`src/rtl/gates_pkg.sv`:
```
// Shared types and the two-input gate primitive for the gates pipeline.
// gate2 is the single definition of each base op, used per bit.
package gates_pkg;

    typedef enum logic [1:0] {
        OP_AND = 2'b00,
        OP_OR  = 2'b01,
        OP_XOR = 2'b10,
        OP_BUF = 2'b11
    } op_e;

    localparam int OP_INV_BIT = 2;

    typedef enum logic {
        ST_IDLE = 1'b0,
        ST_PKT  = 1'b1
    } pkt_st_e;

    typedef struct packed {
        logic       valid;
        logic       acc;
        logic       last;
        logic [2:0] op;
    } s1_ctl_t;

    // BUF keeps the left operand, so folds keep the first value seen.
    function automatic logic gate2(
        input op_e  op,
        input logic a,
        input logic b
    );
        logic r;
        r = a;
        unique case (op)
            OP_AND: r = a & b;
            OP_OR:  r = a | b;
            OP_XOR: r = a ^ b;
            OP_BUF: r = a;
        endcase
        return r;
    endfunction

endpackage

```
`src/rtl/gates_pipe_if.sv`:
```
// Valid/ready stream bundle between producer, gates_pipe and consumer.
// The slave side is the gates unit itself.
interface gates_pipe_if #(
    parameter int WIDTH = 8,
    parameter int N_IN  = 4
);

    logic [N_IN*WIDTH-1:0] in_data;
    logic [2:0]            in_op;
    logic                  in_acc;
    logic                  in_last;
    logic                  in_valid;
    logic                  in_ready;
    logic [WIDTH-1:0]      out_y;
    logic                  out_valid;
    logic                  out_ready;

    modport master (
        output in_data,
        output in_op,
        output in_acc,
        output in_last,
        output in_valid,
        input  in_ready,
        input  out_y,
        input  out_valid,
        output out_ready
    );

    modport slave (
        input  in_data,
        input  in_op,
        input  in_acc,
        input  in_last,
        input  in_valid,
        output in_ready,
        output out_y,
        output out_valid,
        input  out_ready
    );

endinterface

```
`src/rtl/gates_reduce.sv`:
```
// Combinational bitwise fold of N_IN operands with one base op.
// Operand 0 is the seed, so BUF yields operand 0 unchanged.
module gates_reduce
    import gates_pkg::*;
#(
    parameter int WIDTH = 8,
    parameter int N_IN  = 4
) (
    input  logic [N_IN*WIDTH-1:0] data,
    input  op_e                   op,
    output logic [WIDTH-1:0]      y
);

    always_comb begin
        logic [WIDTH-1:0] r;
        r = data[WIDTH-1:0];
        for (int k = 1; k < N_IN; k++) begin
            for (int b = 0; b < WIDTH; b++) begin
                r[b] = gate2(op, r[b], data[k*WIDTH+b]);
            end
        end
        y = r;
    end

endmodule

```
`src/rtl/gates_pipe.sv`:
```
// Two-stage multi-input gate unit with packet accumulation.
// S1 registers the beat; S2 reduces, folds and drives the output.
module gates_pipe
    import gates_pkg::*;
#(
    parameter int WIDTH = 8,
    parameter int N_IN  = 4
) (
    input logic         clk,
    input logic         rst,
    gates_pipe_if.slave bus
);

    logic                  en;
    s1_ctl_t               s1_q;
    logic [N_IN*WIDTH-1:0] s1_data_q;

    pkt_st_e          st_q, st_d;
    logic [WIDTH-1:0] acc_q, acc_d;
    logic [2:0]       pkt_op_q, pkt_op_d;
    logic [WIDTH-1:0] y_q, y_d;
    logic             vld_q, vld_d;

    op_e              red_op;
    logic [WIDTH-1:0] red;
    logic [WIDTH-1:0] fold;

    logic is_single;
    logic is_first;
    logic is_mid;
    logic is_end;

    assign en            = !vld_q || bus.out_ready;
    assign bus.in_ready  = en;
    assign bus.out_y     = y_q;
    assign bus.out_valid = vld_q;

    always_ff @(posedge clk) begin
        if (rst) begin
            s1_q      <= '0;
            s1_data_q <= '0;
        end else if (en) begin
            s1_q <= '{
                valid: bus.in_valid,
                acc:   bus.in_acc,
                last:  bus.in_last,
                op:    bus.in_op
            };
            s1_data_q <= bus.in_data;
        end
    end

    // Continuation beats reduce with the op latched at packet start.
    assign red_op = (s1_q.acc && st_q == ST_PKT)
                  ? op_e'(pkt_op_q[1:0])
                  : op_e'(s1_q.op[1:0]);

    gates_reduce #(
        .WIDTH (WIDTH),
        .N_IN  (N_IN)
    ) u_reduce (
        .data (s1_data_q),
        .op   (red_op),
        .y    (red)
    );

    always_comb begin
        fold = acc_q;
        for (int b = 0; b < WIDTH; b++) begin
            fold[b] = gate2(op_e'(pkt_op_q[1:0]), acc_q[b], red[b]);
        end
    end

    // An acc=0 beat always wins, which also aborts any open packet.
    assign is_single = s1_q.valid
                    && (!s1_q.acc
                    || (st_q == ST_IDLE && s1_q.last));
    assign is_first  = s1_q.valid && s1_q.acc
                    && st_q == ST_IDLE && !s1_q.last;
    assign is_mid    = s1_q.valid && s1_q.acc
                    && st_q == ST_PKT && !s1_q.last;
    assign is_end    = s1_q.valid && s1_q.acc
                    && st_q == ST_PKT && s1_q.last;

    always_comb begin
        st_d     = st_q;
        acc_d    = acc_q;
        pkt_op_d = pkt_op_q;
        y_d      = y_q;
        vld_d    = vld_q;
        if (en) begin
            vld_d = 1'b0;
            unique case (1'b1)
                is_single: begin
                    y_d   = red ^ {WIDTH{s1_q.op[OP_INV_BIT]}};
                    vld_d = 1'b1;
                    st_d  = ST_IDLE;
                    acc_d = '0;
                end
                is_first: begin
                    acc_d    = red;
                    pkt_op_d = s1_q.op;
                    st_d     = ST_PKT;
                end
                is_mid: begin
                    acc_d = fold;
                end
                is_end: begin
                    y_d   = fold ^ {WIDTH{pkt_op_q[OP_INV_BIT]}};
                    vld_d = 1'b1;
                    st_d  = ST_IDLE;
                    acc_d = '0;
                end
                default: begin
                end
            endcase
        end
    end

    always_ff @(posedge clk) begin
        if (rst) begin
            st_q     <= ST_IDLE;
            acc_q    <= '0;
            pkt_op_q <= '0;
            y_q      <= '0;
            vld_q    <= 1'b0;
        end else begin
            st_q     <= st_d;
            acc_q    <= acc_d;
            pkt_op_q <= pkt_op_d;
            y_q      <= y_d;
            vld_q    <= vld_d;
        end
    end

endmodule

```
`src/flat_wrapper.sv`:
```
// flat-port wrapper written by rule: the top's interface ports become plain ports
module gates_pipe_flat import gates_pkg::*;
#(
    parameter int WIDTH = 8,
    parameter int N_IN  = 4
)
  (clk, rst, bus_in_data, bus_in_op, bus_in_acc, bus_in_last, bus_in_valid, bus_in_ready, bus_out_y, bus_out_valid, bus_out_ready);
  gates_pipe_if #(.WIDTH(WIDTH), .N_IN(N_IN)) bus_i ();
  input logic clk;
  input logic rst;
  input wire logic [$bits(bus_i.in_data)-1:0] bus_in_data;
  input wire logic [$bits(bus_i.in_op)-1:0] bus_in_op;
  input wire logic [$bits(bus_i.in_acc)-1:0] bus_in_acc;
  input wire logic [$bits(bus_i.in_last)-1:0] bus_in_last;
  input wire logic [$bits(bus_i.in_valid)-1:0] bus_in_valid;
  output wire logic [$bits(bus_i.in_ready)-1:0] bus_in_ready;
  output wire logic [$bits(bus_i.out_y)-1:0] bus_out_y;
  output wire logic [$bits(bus_i.out_valid)-1:0] bus_out_valid;
  input wire logic [$bits(bus_i.out_ready)-1:0] bus_out_ready;
  assign bus_i.in_data = bus_in_data;
  assign bus_i.in_op = bus_in_op;
  assign bus_i.in_acc = bus_in_acc;
  assign bus_i.in_last = bus_in_last;
  assign bus_i.in_valid = bus_in_valid;
  assign bus_in_ready = bus_i.in_ready;
  assign bus_out_y = bus_i.out_y;
  assign bus_out_valid = bus_i.out_valid;
  assign bus_i.out_ready = bus_out_ready;
  gates_pipe #(.WIDTH(WIDTH), .N_IN(N_IN)) u_core (.clk(clk), .rst(rst), .bus(bus_i));
endmodule
```
`config.mk`:
```
export PLATFORM = ihp-sg13g2
export DESIGN_NAME = gates_pipe_flat
export DESIGN_NICKNAME = d
export VERILOG_FILES = /design/src/rtl/gates_pkg.sv /design/src/rtl/gates_pipe_if.sv /design/src/rtl/gates_reduce.sv /design/src/rtl/gates_pipe.sv /design/src/flat_wrapper.sv
export SDC_FILE = /design/constraint.sdc
export NUM_CORES = 1
export LEC_CHECK = 0
export BUFFER_PORTS_ARGS = -buffer_cell sg13g2_buf_2
export CORE_MARGIN = 17
export CORE_UTILIZATION = 30
export CTS_CLUSTER_SIZE = 6
export DETAILED_ROUTE_END_ITERATION = 10
export PLACE_DENSITY_LB_ADDON = 0.05
export SLEW_MARGIN = 0
export SYNTH_ARGS = -nofsm -noshare
export SYNTH_HDL_FRONTEND = slang
export SYNTH_SLANG_ARGS = --single-unit
```
`constraint.sdc`:
```
create_clock -name clk -period 1.45 [get_ports clk]
set_input_delay 0.0725 -clock clk [delete_from_list [all_inputs] [get_ports clk]]
set_output_delay 0.0725 -clock clk [all_outputs]
set_load 0.1 [all_outputs]
```
==> summary.txt, run 1 <==
Run status
  • Outcome: finished with violations
  • Failing checks: max-fanout violations

Detailed routing
  • WL final: 19.0 mm
  • Metal3 wire len: 8.54 mm
  • Drt drc: 0
  • Metal2 wire length: 10.1 mm
  • Number of detailed-route iterations in the first pass: 4
  • Via Count: 4883
  • First DRT Iteration DRCs: 237
  • Post-DR vias/cell: 5.68
  • Post-DRT Antenna Nets: 0
  • DR WL Metal4: 428 um
  • WL/cell: 22.1 um

Timing
  • Final Critical Period: 1390 ps
  • Worst clock skew: 8.04 ps
  • Final hold viol count: 0
  • Unrepaired setup endpoints after global routing: true
  • Fin crit share: 96.1%
  • Fin. max-slew vios: 0
  • Fmax: 0.717 GHz
  • Max-fanout violation count: 1
  • Worst Tran Pin Value: 291 ps
  • Final setup vio count: 0
  • PnR worst setup slack: 56.2 ps
  • Slew HR: 88.4%

Place
  • DP Worst Slack: -28.3 ps
  • RePlAce Congestion: 0.501
  • IO buf count: 50
  • DP HPWL: 14.8 mm
  • Placement Cell Area: 9230 um2

CTS
  • CTS clk-pin slew, worst paths: 30 ps
  • Worst-skew pair later-pin latency: 300 ps
  • Clock Tree Root: buf_8
  • H-tree levels: 4
  • Clk sinks: 59
  • TritonCTS buffer count: 17
  • CTS max path bufs: 2
  • CTS tree: done

Floorplan
  • Core region area: 25800 um2
  • # IOs: 51
  • Taps Inserted: 0
  • Die Ht: 197 um
  • Starting Density: 30.9%
  • Chip width: 197 um
  • Die ar.: 38800 um2
  • Row Count: 42

Final layout
  • Core Util, Final: 42.3%
  • Ant diodes: 0
  • Design Area, Final: 10900 um2
  • Area growth, synth to finish: 36.9%
  • Final net count: 888
  • Share of layout cells above drive strength 1: 14.3%

Yosys
  • Commonest cells in the netlist: 109 x nand2_1, 102 x a21oi_1, 68 x o21ai_1
  • Top cells by area, synth: dfrbpq_1 36%, a21oi_1 12%, nand2_1 9.9%
  • Register area share after synthesis: 36.3%
  • Mapped Avg Cell Area: 12.6 um2
  • Synth Cell Area: 7960 um2
  • Gate count of the mapped netlist: 630
  • Yosys warning total: 1
  • Top_reg_cell synth: dfrbpq_1
  • Proportion of synthesized area in mux cells: 2.28%
  • #FFs+latches synth: 59
  • Simple-gate share of the synthesized area: 26.6%
  • Post-synthesis xor/xnor area fraction: 1.46%
  • Distinct cells, synth: 32
  • Compound-Gate Fraction of Synth Area: 25.1%
  • Most numerous cell in the Yosys netlist: nand2_1
  • Yosys top cell area share: 36.3%
  • Cell taking the most area after synthesis: dfrbpq_1
  • Largest family of logic cells by synthesized area: simple AND/OR/NAND/NOR gates

Power and ir drop
  • Leak: 983 nW
  • Pwr per Cell Area: 501 nW/um2
  • Worst IR drop on VDD: 0.0112 V

Setup path
  • Slowest CP cell: dfrbpq_2
  • CP Class: reg -> reg
  • CP max stage delay: 200 ps
  • Setup crit end kind: flop
  • Cell Chain, Critical Path: and3_1 -> a21o_1 -> buf_8 -> buf_1 -> a21oi_1 -> o21ai_1 -> or2_1 -> buf_2 -> nand4_1 -> a21oi_1
  • Worst Setup Start Kind: flop
  • CP arrival: 1560 ps
  • CP Max Fanout: 7
  • Worst endpoint required time: 1620 ps
  • Most frequent CP cell: a21oi_1

Job
  • Max Cap Viol: 0

GRT
  • Initial antenna violation count: 0
  • Gr ovfl total: 0
  • First-pass GRT wire length: 30.4 mm
  • Vias in the first global route: 4900
  • Gr usage total: 6.72%
  • Pin count of the biggest net entering global routing: 17

Hold path
  • HP Class: in -> reg
-- layout by cell type (no fill, tap or decap), types with 6 or more instances in the layout --
master / instances
a21o_1: 7
a21oi_1: 97
a21oi_2: 6
a221oi_1: 22
and2_1: 20
buf_1: 79
buf_16: 18
buf_2: 73
buf_4: 6
dfrbpq_1: 54
dlygate4sd3_1: 39
inv_1: 40
mux2_1: 9
nand2_1: 108
nand2b_1: 8
nand3_1: 10
nor2_1: 52
nor3_1: 20
nor4_1: 6
o21ai_1: 68
or2_1: 12
tiehi: 59
xnor2_1: 6
-- critical path, delay by kind of cell, from the launching register on --
kind | cells | cell delay [ps]
buf+inv | 3 | 280
flops | 1 | 200
simple gates | 3 | 370
compound gates | 4 | 420
-- layout make-up --
type | count | area [um2]
fill | 1666 | 14900
multi-input combinational | 481 | 4470
sequential | 59 | 2900
timing repair buffer | 192 | 2050
clock buffer | 27 | 822
tie | 59 | 428
inverter | 37 | 205
clock inverter | 5 | 27.2
-- per-layer routing --
layer	global-route usage [%]	up-vias	part of all wire, %
Metal5	0	-	0
Metal4	0.0798	0	2.2
Metal3	11.0	95	45
Metal2	16.4	2193	53
Metal1	-	2595	-
-- final timing paths --
path,from,depth (start not counted),endpoint,slack [ps]
min reg2reg,u_core.bus.out_y[6]$_SDFFE_PP0P_,2,u_core.bus.out_y[6]$_SDFFE_PP0P_,310
max,u_core.st_q$_SDFFE_PP0P_,10,u_core.bus.out_y[4]$_SDFFE_PP0P_,60
max reg2reg,u_core.st_q$_SDFFE_PP0P_,10,u_core.bus.out_y[4]$_SDFFE_PP0P_,60
min,bus_out_ready,5,u_core.bus.out_valid$_SDFFE_PP0P_,190
-- cells by family after synthesis --
family          Yosys count
xor+xnor                  8
flops                    59
mux                      10
compound gates          203
buf+inv                  89
other cells               1
simple gates            260
-- power breakdown --
group	internal [W]	total (W)	switching (W)
combinational	0.000294	0.000660	0.000366
sequential	0.00231	0.00238	0.0000709
clock	0.00174	0.00242	0.000680
total	0.00434	0.00546	0.00112
-- through the flow --
step / TNS [ps] / power (W) / hold WS [ps] / cells
floorplan: 0 / 0.00277 / 183 / 688
global route: -626 / 0.00569 / 179 / 860
global placement: -15.0 / 0.00296 / 248 / 781
finish: 0 / 0.00546 / 188 / 860
detailed placement: -30.4 / 0.00297 / 251 / 781
CTS: 0 / 0.00551 / 247 / 853
-- timing repair --
item                                    in CTS  in global routing
hold endpoints to repair                    41                  0
hold buffers                                39                  0
pin swaps                                    1                 18
endpoints found under the setup margin       5                 17
gates resized for setup                      2                 27
setup buffers                                1                  8
-- state kept, by name, summed over array words and instances, names as in the netlist --
register,count
u_core.bus.out_valid,1
u_core.bus.out_y,8
u_core.s1_data_q,32
u_core.s1_q,6
u_core.acc_q,8
u_core.st_q,1
u_core.pkt_op_q,3
No activity file was read; power rests on OpenSTA's default activity.
==> run 2: changes to the inputs <==
==> constraint.sdc (replaced) <==
create_clock -name clk -period 1.7 [get_ports clk]
set_input_delay 0.085 -clock clk [delete_from_list [all_inputs] [get_ports clk]]
set_output_delay 0.085 -clock clk [all_outputs]
set_load 0.1 [all_outputs]
==> summary.txt, run 2 (synthesis results as in run 1) <==
Final layout
  • Reg area: 2890 um2
  • Multi-input combinational cell area: 4430 um2
  • Core Util, Final: 40.4%
  • Most flop-heavy register: u_core.s1_data_q
  • Filler cell count: 1680
  • Commonest non-fill, non-tap cell in the layout: nand2_1
  • Max reg flops: 32
  • Area growth, synth to finish: 30.8%
  • Ant diodes: 0
  • Share of layout cells above drive strength 1: 10.4%
  • Commonest cells after routing, fill and taps aside: 109 x nand2_1, 101 x a21oi_1, 68 x o21ai_1, 61 x buf_1
  • Final net count: 857

Timing
  • Worst Tran Pin Value: 285 ps
  • Max-fanout violation count: 1
  • Worst clock skew: 17.3 ps
  • Unrepaired setup endpoints after global routing: true
  • Fmax: 0.634 GHz
  • Final hold viol count: 0
  • Final setup vio count: 0
  • Fin. max-slew vios: 0
  • Fin crit share: 92.8%
  • Final Critical Period: 1580 ps
  • Slew HR: 88.6%

Hold path
  • HP Class: in -> reg
  • Hold depth: 5
  • Endpoint, Worst Hold: u_core.bus.out_y[6]$_SDFFE_PP0P_
  • Min-delay src: bus_out_ready

Setup path
  • Cell Chain, Critical Path: nand2_2 -> a21o_2 -> buf_2 -> a221oi_1 -> o21ai_1 -> or2_1 -> a221oi_1 -> a221oi_1
  • Most frequent CP cell: a221oi_1
  • CP Class: reg -> reg
  • Setup crit end kind: flop
  • Critical path depth: 8
  • CP max stage delay: 260 ps
  • Crit path max-delay family: compound AO/OA/AOI/OAI gates
  • Reg2reg end: u_core.acc_q[4]$_SDFFE_PP0P_
  • CP Max Fanout: 8
  • Slowest CP cell: dfrbpq_1
  • Buffers & Inverters on Critical Path: 1
  • R2r startpoint: u_core.st_q$_SDFFE_PP0P_
  • Reg2Reg Depth: 8
  • Worst endpoint required time: 1860 ps
  • Crit. Startpoint: u_core.st_q$_SDFFE_PP0P_
  • CP arrival: 1740 ps
  • Worst reg2reg setup slack: 120 ps
  • Worst Setup Start Kind: flop

Power and ir drop
  • Worst IR drop on VDD: 0.00408 V
  • Pwr per Cell Area: 434 nW/um2
  • Leak: 1010 nW
  • Tot Pwr: 0.00452 W

CTS
  • TritonCTS buffer count: 17
  • H-tree levels: 4
  • CTS max path bufs: 2
  • Worst-skew pair later-pin latency: 310 ps
  • Clk sinks: 59
  • CTS clk-pin slew, worst paths: 30 ps
  • CTS tree: done
  • Clock Tree Root: buf_8

Run status
  • Outcome: finished with violations
  • Failing checks: max-fanout violations

Detailed routing
  • Via Count: 4724
  • Number of detailed-route iterations in the first pass: 4
  • Drt drc: 0
  • WL/cell: 21.8 um
  • WL final: 17.9 mm
  • First DRT Iteration DRCs: 256
  • Post-DR vias/cell: 5.77
  • Post-DRT Antenna Nets: 0

Floorplan
  • Core region area: 25800 um2
  • Taps Inserted: 0
  • # IOs: 51
  • Die Ht: 197 um
  • Die ar.: 38800 um2
  • Starting Density: 30.9%
  • Chip width: 197 um
  • Row Count: 42

GRT
  • First-pass GRT wire length: 28.7 mm
  • Pin count of the biggest net entering global routing: 17
  • Initial antenna violation count: 0
  • Gr usage total: 6.39%
  • Gr ovfl total: 0
  • Vias in the first global route: 4736

Place
  • DP HPWL: 14.0 mm
  • RePlAce Congestion: 0.502
  • IO buf count: 50

Job
  • Max Cap Viol: 0
run 2: cell types whose count changed in the layout (fill, tap and decap cells not counted), moves of 2 or more:
| cell | before | now |
|---|---|---|
| buf_1 | 79 | 61 |
| buf_8 | 4 | 2 |
| buf_4 | 6 | 0 |
| dfrbpq_1 | 54 | 59 |
| nor2_1 | 52 | 54 |
| nor2_2 | 3 | 1 |
| dfrbpq_2 | 5 | 0 |
| a21oi_2 | 6 | 2 |
| a21oi_1 | 97 | 101 |
| buf_2 | 73 | 58 |
run 2: final cells by class:
type,count,share of cell area (%)
Clock buffer,17,7.20
Clock inverter,5,0.261
Inverter,37,1.95
Multi-Input combinational cell,481,42.5
Sequential cell,59,27.8
Tie cell,59,4.11
Timing Repair Buffer,161,16.2
run 2: worst register-to-register path: stages, from the launching register on:
cell	delay, ps
dfrbpq_1	260
nand2_2	130
a21o_2	190
buf_2	130
a221oi_1	140
o21ai_1	130
or2_1	190
a221oi_1	170
a221oi_1	100
run 2: repair_timing:
action	in CTS	in global routing
hold buffers	40	0
setup endpoints to repair	0	11
setup buffers	0	10
hold endpoints to repair	40	0
resized for setup	0	5
run 2: metrics by stage:
| step | worst slack (ps) | hold WS [ps] | instance area [um2] | cells | setup TNS, ps |
|---|---|---|---|---|---|
| after detailed placement | 68.3 | 262 | 8900 | 747 | 0 |
| after floorplan | 183 | 195 | 8380 | 688 | 0 |
| after global routing | -17.4 | 270 | 10400 | 819 | -17.4 |
| final | 123 | 279 | 10400 | 819 | 0 |
| after CTS | 60.0 | 260 | 10300 | 809 | 0 |
| after global placement | 116 | 260 | 8900 | 747 | 0 |
run 2: worst max-delay path by stage:
stage | to | slack (ps)
3_3_place_gp | u_core.acc_q[7]$_SDFFE_PP0P_ | 120
5_1_grt | u_core.acc_q[4]$_SDFFE_PP0P_ | -20
6_report | u_core.acc_q[4]$_SDFFE_PP0P_ | 120
4_1_cts | u_core.acc_q[4]$_SDFFE_PP0P_ | 60
3_5_place_dp | u_core.acc_q[4]$_SDFFE_PP0P_ | 70
2_1_floorplan | u_core.s1_data_q[27]$_SDFFE_PP0P_ | 180
run 2: power by group:
group          total [W]  internal (W)  switching (W)
combinational   0.000514      0.000218       0.000296
sequential       0.00203       0.00197      0.0000607
clock            0.00197       0.00142       0.000554
run 2: per-layer routing:
metal,GRT usage (%),routed length (um),vias up
Metal1,-,-,2516
Metal2,14.8,8880,2111
Metal3,11.0,8350,97
Metal4,0.182,627,0
Metal5,0,0,-
==> run 3: changes to the inputs <==
==> constraint.sdc (replaced) <==
create_clock -name clk -period 1.7 [get_ports clk]
set_input_delay 0.255 -clock clk [delete_from_list [all_inputs] [get_ports clk]]
set_output_delay 0.255 -clock clk [all_outputs]
set_load 0.1 [all_outputs]
==> summary.txt, run 3 (synthesis results as in run 1) <==
Timing
  • Final setup vio count: 0
  • Slew HR: 85.4%
  • Final hold viol count: 0
  • Final Critical Period: 1520 ps
  • Fin. max-slew vios: 0
  • TNS Setup: 0 ps
  • PnR worst setup slack: 180 ps
  • Fin crit share: 89.4%
  • Worst Tran Pin Value: 367 ps
  • Fmax: 0.658 GHz
  • Max-fanout violation count: 1
  • Worst clock skew: 15.8 ps

Final layout
  • Commonest non-fill, non-tap cell in the layout: nand2_1
  • Commonest cells after routing, fill and taps aside: 109 x nand2_1, 102 x a21oi_1, 68 x o21ai_1, 59 x tiehi, 58 x dfrbpq_1
  • Max reg flops: 32
  • Ant diodes: 0
  • Area growth, synth to finish: 21.8%
  • Finished Layout Cells: 773
  • Final net count: 811
  • Most flop-heavy register: u_core.s1_data_q
  • Share of layout cells above drive strength 1: 10.7%

Setup path
  • CP Class: reg -> reg
  • Reg2Reg Depth: 8
  • R2r startpoint: u_core.st_q$_SDFFE_PP0P_
  • CP arrival: 1670 ps
  • Most frequent CP cell: a221oi_1
  • Worst Setup Start Kind: flop
  • Reg2reg end: u_core.acc_q[3]$_SDFFE_PP0P_
  • Worst reg2reg setup slack: 180 ps
  • CP Max Fanout: 8
  • Setup crit end kind: flop
  • Worst endpoint required time: 1850 ps
  • Cell Chain, Critical Path: and3_1 -> a21o_2 -> buf_1 -> a21oi_1 -> o21ai_1 -> or2_1 -> a221oi_1 -> a221oi_1
  • Slowest CP cell: dfrbpq_2
  • CP max stage delay: 230 ps

Floorplan
  • Die Ht: 197 um
  • Row Count: 42
  • Chip width: 197 um
  • Die ar.: 38800 um2
  • # IOs: 51
  • Taps Inserted: 0
  • Core region area: 25800 um2
  • Starting Density: 30.9%

Power and ir drop
  • Pwr per Cell Area: 459 nW/um2
  • Worst IR drop on VDD: 0.00794 V
  • Leak: 1040 nW
  • Tot Pwr: 0.00445 W

Run status
  • Failing checks: max-fanout violations
  • Outcome: finished with violations

CTS
  • Count of hold buffers inserted by post-cts repair: 0
  • CTS max path bufs: 2
  • Worst-skew pair later-pin latency: 310 ps
  • Clock Tree Root: buf_8
  • TritonCTS buffer count: 17
  • CTS tree: done
  • H-tree levels: 4
  • Clk sinks: 59
  • CTS clk-pin slew, worst paths: 30 ps

Detailed routing
  • WL final: 17.6 mm
  • WL/cell: 22.8 um
  • Via Count: 4538
  • Post-DRT Antenna Nets: 0
  • Post-DR vias/cell: 5.87
  • First DRT Iteration DRCs: 285
  • Drt drc: 0
  • Number of detailed-route iterations in the first pass: 4

GRT
  • Pin count of the biggest net entering global routing: 17
  • Gr usage total: 6.28%
  • Gr ovfl total: 0
  • Initial antenna violation count: 0
  • First-pass GRT wire length: 28.1 mm
  • Vias in the first global route: 4634

Hold path
  • Endpoint, Worst Hold: u_core.s1_q[5]$_SDFFE_PP0P_
  • Hold depth: 3
  • Min-delay src: bus_in_valid
  • HP Class: in -> reg

Place
  • DP Worst Slack: 71.3 ps
  • DP HPWL: 14.2 mm
  • IO buf count: 50
  • Placed Cells incl. Taps: 746
  • RePlAce Congestion: 0.505

Job
  • Max Cap Viol: 0
[run 3: cell count changes in the layout (fill, tap and decap cells not counted), sizes merged]
| cell | previous run | this run |
|---|---|---|
| buf | 138 | 132 |
| dlygate4sd3 | 40 | 0 |
[run 3: layout make-up]
cell class                 instances  area (um2)
clock inverter                     5        27.2
clock buffer                      17         749
multi-input combinational        481        4420
timing repair buffer             115         982
inverter                          37         203
sequential                        59        2890
tie                               59         428
fill                            1716       16100
[run 3: critical path: cells and delay by family, from the launching register on]
| family | cells | cell delay [ps] |
|---|---|---|
| buf+inv | 1 | 150 |
| compound gates | 5 | 650 |
| simple gates | 2 | 330 |
| flops | 1 | 230 |
[run 3: worst max path at each step]
stage / to / slack (ps) / from / cells after the start
after detailed placement: u_core.bus.out_y[0]$_SDFFE_PP0P_ / 70 / u_core.st_q$_SDFFE_PP0P_ / 7
final: u_core.acc_q[3]$_SDFFE_PP0P_ / 180 / u_core.st_q$_SDFFE_PP0P_ / 8
after CTS: u_core.bus.out_y[0]$_SDFFE_PP0P_ / 60 / u_core.st_q$_SDFFE_PP0P_ / 7
after floorplan: u_core.s1_data_q[27]$_SDFFE_PP0P_ / 180 / u_core.bus.out_valid$_SDFFE_PP0P_ / 6
after global routing: u_core.acc_q[4]$_SDFFE_PP0P_ / -5 / u_core.st_q$_SDFFE_PP0P_ / 8
after global placement: u_core.bus.out_y[7]$_SDFFE_PP0P_ / 130 / u_core.st_q$_SDFFE_PP0P_ / 6
[run 3: per-layer routing]
metal	up-vias	wire (um)	track usage [%]
Metal5	-	2	0
Metal4	2	641	0.114
Metal3	113	8460	11.0
Metal2	1992	8540	14.3
Metal1	2431	-	-
[run 3: per-stage QoR]
step	utilization (%)	area, um2	hold slack, ps
2_1_floorplan	-	8380	289
3_3_place_gp	34.5	8880	300
3_5_place_dp	34.5	8880	299
4_1_cts	37.5	9660	103
5_1_grt	37.7	9700	77.5
6_report	37.7	9700	125
[run 3: power by group]
| group | internal, W | switching, W |
|---|---|---|
| logic | 0.000165 | 0.000287 |
| registers | 0.00197 | 0.0000605 |
| clock network | 0.00142 | 0.000547 |
[run 3: what timing repair did]
action                                 CTS  global route
setup buffers                            0             5
setup endpoints to repair                0            14
resized for setup                        0             3
endpoints found under the hold margin    0             0
